===== src/rtl/cdm_pkg.sv =====
// rtl/cdm_pkg.sv - shared widths, drain length and state encoding for the cdm8 error monitor
package cdm_pkg;

    localparam int CDM_N        = 8;
    localparam int CDM_CW       = 2 * CDM_N + 1;
    localparam int CDM_SW       = 4 * CDM_N;
    localparam int DRAIN_CYCLES = 2;

    typedef enum logic [1:0] {
        IDLE  = 2'd0,
        SWEEP = 2'd1,
        DRAIN = 2'd2,
        DONE  = 2'd3
    } cdm_state_e;

endpackage


===== src/rtl/cdm_err_accum.sv =====
// rtl/cdm_err_accum.sv - S2 stage: exact product, absolute error and running count/sum/max
module cdm_err_accum
    import cdm_pkg::*;
#(
    parameter int N  = CDM_N,
    parameter int CW = 2 * N + 1,
    parameter int SW = 4 * N
) (
    input  logic            clk,
    input  logic            rst,
    input  logic            clear,
    input  logic            valid,
    input  logic [N-1:0]    a,
    input  logic [N-1:0]    b,
    input  logic [2*N-1:0]  approx,
    output logic [CW-1:0]   err_count,
    output logic [SW-1:0]   sum_abs_err,
    output logic [2*N-1:0]  max_abs_err,
    output logic [N-1:0]    max_a,
    output logic [N-1:0]    max_b
);

    logic [2*N-1:0] exact;
    logic [2*N-1:0] diff;

    assign exact = {{N{1'b0}}, a} * {{N{1'b0}}, b};
    assign diff  = (approx >= exact) ? (approx - exact) : (exact - approx);

    always_ff @(posedge clk) begin
        if (rst || clear) begin
            err_count   <= '0;
            sum_abs_err <= '0;
            max_abs_err <= '0;
            max_a       <= '0;
            max_b       <= '0;
        end else if (valid) begin
            err_count   <= err_count + {{(CW-1){1'b0}}, (diff != '0)};
            sum_abs_err <= sum_abs_err + {{(SW-2*N){1'b0}}, diff};
            // strict compare keeps the earliest pair on ties
            if (diff > max_abs_err) begin
                max_abs_err <= diff;
                max_a       <= a;
                max_b       <= b;
            end
        end
    end

endmodule


===== src/rtl/cdm8_error_monitor.sv =====
// rtl/cdm8_error_monitor.sv - sweeps all operand pairs through an external multiplier and gathers error statistics
module cdm8_error_monitor
    import cdm_pkg::*;
#(
    parameter int N  = CDM_N,
    parameter int CW = 2 * N + 1,
    parameter int SW = 4 * N
) (
    input  logic            clk,
    input  logic            rst,
    input  logic            start,
    output logic            busy,
    output logic            done,
    output logic [N-1:0]    op_a,
    output logic [N-1:0]    op_b,
    input  logic [2*N-1:0]  approx_r,
    output logic [CW-1:0]   err_count,
    output logic [SW-1:0]   sum_abs_err,
    output logic [2*N-1:0]  max_abs_err,
    output logic [N-1:0]    max_a,
    output logic [N-1:0]    max_b
);

    localparam logic [N-1:0] OP_MAX = {N{1'b1}};

    cdm_state_e     state;
    logic [1:0]     drain_cnt;
    logic           start_ok;
    logic [N-1:0]   s1_a;
    logic [N-1:0]   s1_b;
    logic [2*N-1:0] s1_r;
    logic           s1_v;

    assign start_ok = start && ((state == IDLE) || (state == DONE));
    assign busy     = (state == SWEEP) || (state == DRAIN);
    assign done     = (state == DONE);

    always_ff @(posedge clk) begin
        if (rst) begin
            state     <= IDLE;
            drain_cnt <= '0;
            op_a      <= '0;
            op_b      <= '0;
            s1_a      <= '0;
            s1_b      <= '0;
            s1_r      <= '0;
            s1_v      <= 1'b0;
        end else if (start_ok) begin
            state     <= SWEEP;
            drain_cnt <= '0;
            op_a      <= '0;
            op_b      <= '0;
            s1_v      <= 1'b0;
        end else begin
            // approx_r is combinational from op_a/op_b, so it pairs with them this cycle
            s1_a <= op_a;
            s1_b <= op_b;
            s1_r <= approx_r;
            s1_v <= (state == SWEEP);
            case (state)
                SWEEP: begin
                    if (op_a == OP_MAX && op_b == OP_MAX) begin
                        state     <= DRAIN;
                        drain_cnt <= '0;
                    end else begin
                        op_b <= op_b + 1'b1;
                        if (op_b == OP_MAX) begin
                            op_a <= op_a + 1'b1;
                        end
                    end
                end
                DRAIN: begin
                    if (drain_cnt == 2'(DRAIN_CYCLES - 1)) begin
                        state <= DONE;
                    end else begin
                        drain_cnt <= drain_cnt + 1'b1;
                    end
                end
                default: ;
            endcase
        end
    end

    cdm_err_accum #(
        .N  (N),
        .CW (CW),
        .SW (SW)
    ) u_accum (
        .clk         (clk),
        .rst         (rst),
        .clear       (start_ok),
        .valid       (s1_v),
        .a           (s1_a),
        .b           (s1_b),
        .approx      (s1_r),
        .err_count   (err_count),
        .sum_abs_err (sum_abs_err),
        .max_abs_err (max_abs_err),
        .max_a       (max_a),
        .max_b       (max_b)
    );

endmodule

===== config.mk =====
export PLATFORM = asap7
export DESIGN_NAME = cdm8_error_monitor
export DESIGN_NICKNAME = d
export VERILOG_FILES = /design/src/rtl/cdm_pkg.sv /design/src/rtl/cdm_err_accum.sv /design/src/rtl/cdm8_error_monitor.sv
export SDC_FILE = /design/constraint.sdc
export NUM_CORES = 1
export LEC_CHECK = 0
export BUFFER_PORTS_ARGS = -buffer_cell BUFx4_ASAP7_75t_R
export CAP_MARGIN = 5
export CORE_MARGIN = 2.5
export CORE_UTILIZATION = 60
export CORNER = WC
export CTS_BUF_LIST = BUFx2_ASAP7_75t_R
export CTS_CLUSTER_SIZE = 40
export DETAILED_ROUTE_END_ITERATION = 12
export PLACE_DENSITY = 0.82
export SLEW_MARGIN = 15
export SYNTH_ARGS = -nofsm -noshare
export SYNTH_HDL_FRONTEND = slang
export SYNTH_SLANG_ARGS = --single-unit

===== constraint.sdc =====
# times in ps, capacitances in fF
create_clock -name clk -period 2340 [get_ports clk]
set_input_delay 117 -clock clk [delete_from_list [all_inputs] [get_ports clk]]
set_output_delay 117 -clock clk [all_outputs]
set_load 3 [all_outputs]

==> results.md <==
- The filler cells instantiated in the layout total 1,472.
- For this run, the top clock speed supported by timing is approximately 470 MHz.
- The total iterations of the first detailed-routing run is 4.
- The most used flip-flop cell after synthesis is DFFHQNx1.
- The total length of routed M3 wires is between 1.5 and 2 mm.
- On the critical path, the stage with the largest delay is an instance of FAx1.
- The most frequent standard cell in the layout excluding fill and tap cells is INVx1.
- The repair_antennas step left the layout with diodes totalling 0.
- The clock reaches the later pin of the worst-skew pair after roughly 140 ps.
- For this run, the number of Yosys warnings is 1.
- The headroom to the max-slew limit is approximately a fifth.
- The most frequent cell on the critical path is XNOR2x2.
- The number of nets handed over by synthesis was approximately 1,500.
- After detailed routing, the wire length on M2 is 1.31 mm.
- The floorplan core area is 283 µm².
- The worst setup path is launched from a register.
- Gates resized during post-CTS repair numbered 0.
- The detailed-route wire length per cell is ~2.3 µm.
- The total number of vias is about 12,000.
- The post-route clock period utilization is between 90% and 100%.
- The number of hold buffers added after CTS was 0.
- The total wire length after detailed routing is 3.76 mm.
- Detailed routing placed a total of roughly 380 µm of wire on M4.
- Once the clock tree was built, the setup fixing pass inserted 0 buffers.
- Across the run, the number of max-cap violations was 0.
- TritonCTS created 17 clock buffers.
- TritonCTS built the clock tree.
- The wire length of the first global-routing pass is approximately 5.8 mm.
- The global routing usage summed across all routing layers is under 10%.
- For this design the top-level I/O count stands at approximately 120.
- The post-route antenna net violation count is 0.
- Compared with the post-synthesis result, the final layout area differs by 5.45%.
- The worst hold path belongs to the class input port to register.
- The weighted congestion at the end of routability-driven global placement is about 0.57.
- The final number of max-transition violations was 0.
- The worst-case IR drop observed on VDD is about 0.00043 V.
- The number of distinct standard cells referenced by the synthesized netlist is between 40 and 50.
- The clock-pin slew of the registers on the worst-case setup and hold paths is slightly below 80 ps.
- The leakage dissipation is 2.51 µW.
- The initial standard-cell utilization of the core is between 60% and 70%.
- The clock sink count is 134.
- The area of all placed cells without fillers is around 180 µm².
- In this design, the stage delay of the slowest critical-path cell is 241 ps.
- The minimum clock period after layout is roughly 2100 ps.
- Setup repair after global routing left no endpoint under its margin.
- For the final database, setup skew stands at approximately 16 ps.
- The worst setup path is of the register to register kind.
- Entering global routing, the biggest net connects 54 pins.
- Across all setup checks in the final design, the least slack found is between 200 and 250 ps.
- After synthesis the netlist holds a flip-flop and latch count of between 100 and 150.
- The via count of the first global-routing pass came to 11,299.
- The die span in x is roughly 22 µm.
- The sequential element share of the synthesized area is 22.6%.
- The die extent in y is about 22 µm.
- The placed wire-length estimate is roughly 3 mm.
- The buffer levels on the longest clock path is 2.
- At the worst endpoint, the arrival time is 2251 ps.
- Input and output buffers added on the ports amount to 117.
- Of the cells placed in the final design, the portion with a size suffix greater than 1 is 39.3%.
- The area enclosed by the die boundary is 483 µm².
- The top cell types in the final layout, fill and taps aside, are INVx1 (199), DFFHQNx1 (133), BUFx4 (117).
- The endpoint class of the critical path is a register.
- For this run the aggregate overflow at the end of global routing stands at 0.
- The largest fanout on the critical path is 34.
- At the placement stage, the worst setup path has a slack of 239 ps.
- The number of hold-slack violations in the final timing report is 0.
- The transition time at the pin with the least slew margin is roughly 250 ps.
- The via count normalized by instance count is 7.66.
- Power spread over the standard cell area amounts to between 900 and 1000 nW/µm².
- The total negative setup slack is 0 ps.
- The placement-stage cell area is between 150 and 200 µm².
- For this run, design rule violations remaining after detail routing come to 0.
- For the worst setup path, the data required time is approximately 2500 ps.
- The run finished with clean final reports.
- The total buffers and inverters traversed by the critical path is 4.
- In this run the cell area of the synthesized design comes to 173 µm².
- The tree is rooted in a BUFx2.
- The number of standard cells after synthesis is around 1,500.
- Grouping stages by cell kind, the critical path spends the most delay in compound AO/OA/AOI/OAI gates.
- Setup violations remaining at the end of the flow were counted as 0.
- The fraction of registers with async set/reset is 0%.
- The H-tree was split into 4 levels.
- The synthesized area per cell is about 0.12 µm².
- The number of nets in the final layout is around 1,500.
- After floorplanning, the core was divided into 62 placement rows.
- After the first detailed-routing iteration, the DRC count stood at 340.
[path summary, 6_finish.rpt]
check                                                           from                                    to  slack, ps  cells past startpoint
worst max-delay path                            s1_b[3]$_SDFFE_PP0N_   u_accum.max_abs_err[5]$_SDFFE_PP0P_        203                     29
worst min-delay path                                     approx_r[5]                  s1_r[5]$_SDFFE_PP0N_         23                      2
worst max register to register                  s1_b[3]$_SDFFE_PP0N_   u_accum.max_abs_err[5]$_SDFFE_PP0P_        203                     29
worst min register to register  u_accum.sum_abs_err[17]$_SDFFE_PP0P_  u_accum.sum_abs_err[17]$_SDFFE_PP0P_         87                      1
[area by class of cell]
cell class	count	area, µm²	area share [%]
Clock inverter	15	2.86	1.57
Clock buffer	17	1.24	0.680
Tap cell	124	3.62	1.98
Inverter	200	8.76	4.81
Timing Repair Buffer	126	12.6	6.92
Multi-Input combinational cell	1005	114	62.6
Sequential cell	134	39.1	21.5
[routing by layer]
layer	up-vias	GRT usage (%)	part of all wire (%)
M1	4802	-	-
M2	6797	19.5	35
M3	721	20.2	52
M4	94	2.82	10
M5	0	2.14	2.7
M6	0	0	0
M7	-	0	0
[report_power, final]
part / internal, µW / switching (µW) / total (µW)
registers: 56.5 / 3.77 / 60.6
clock network: 9.97 / 25.5 / 35.5
logic: 38.7 / 40.3 / 81.1
total: 105 / 69.5 / 177
[through the flow]
stage                     total power (µW)  hold slack [ps]  util (%)  std cells
after floorplan                        135             84.5         -       1469
after global placement                 142             87.7      63.0       1589
after detailed placement               143             88.7      63.0       1589
after CTS                              177             16.9      64.4       1621
after global routing                   182             5.37      64.4       1621
final                                  177             23.2      64.4       1621
[synth_stat cells, drive strengths merged, types with 7 or more instances]
master    n  area (µm²)
MAJ      44        5.77
NOR2     87        7.73
AND3     75        6.60
OAI21    52        6.07
OA21     41        4.18
OR2      61        5.34
BUF     130        10.9
OR4      18        1.84
NAND2    76        6.65
AO21     83        7.28
AND5      7       0.816
AND2     60        5.31
AO211    14        3.27
XNOR2    90        14.5
INV     200        8.76
AND4     11        1.14
AO221    10        1.46
FA       38        7.76
AOI21    12        1.40
OA211    78        9.10
DFFHQN  134        39.1
OR3      84        7.35
XOR2     25        4.01
[cell families (layout without fill, tap and decap cells)]
group | count (synthesis) | after routing | synth area share, %
AND/OR/NAND/NOR | 485 | 485 | 25.3
buffers and inverters | 330 | 358 | 11.4
AO/OA/AOI/OAI | 323 | 323 | 22.2
flip-flops | 134 | 134 | 22.6
XOR/XNOR | 115 | 115 | 10.7
adder cells (fa/ha/maj) | 82 | 82 | 7.83
[flip-flops by register name, indices dropped and copies added (netlist names), 16 cells and up]
signal / flops
u_accum.sum_abs_err: 32
u_accum.err_count: 17
s1_r: 16
u_accum.max_abs_err: 16
[worst register-to-register path, delay by kind of cell (launching register included)]
family / cells / stage delay [ps]
AO/OA/AOI/OAI: 10 / 652
XOR/XNOR: 7 / 433
adder cells (fa/ha/maj): 3 / 388
buffers and inverters: 4 / 233
flip-flops: 1 / 154
AND/OR/NAND/NOR: 5 / 250
No activity file was read; power rests on OpenSTA's default activity.
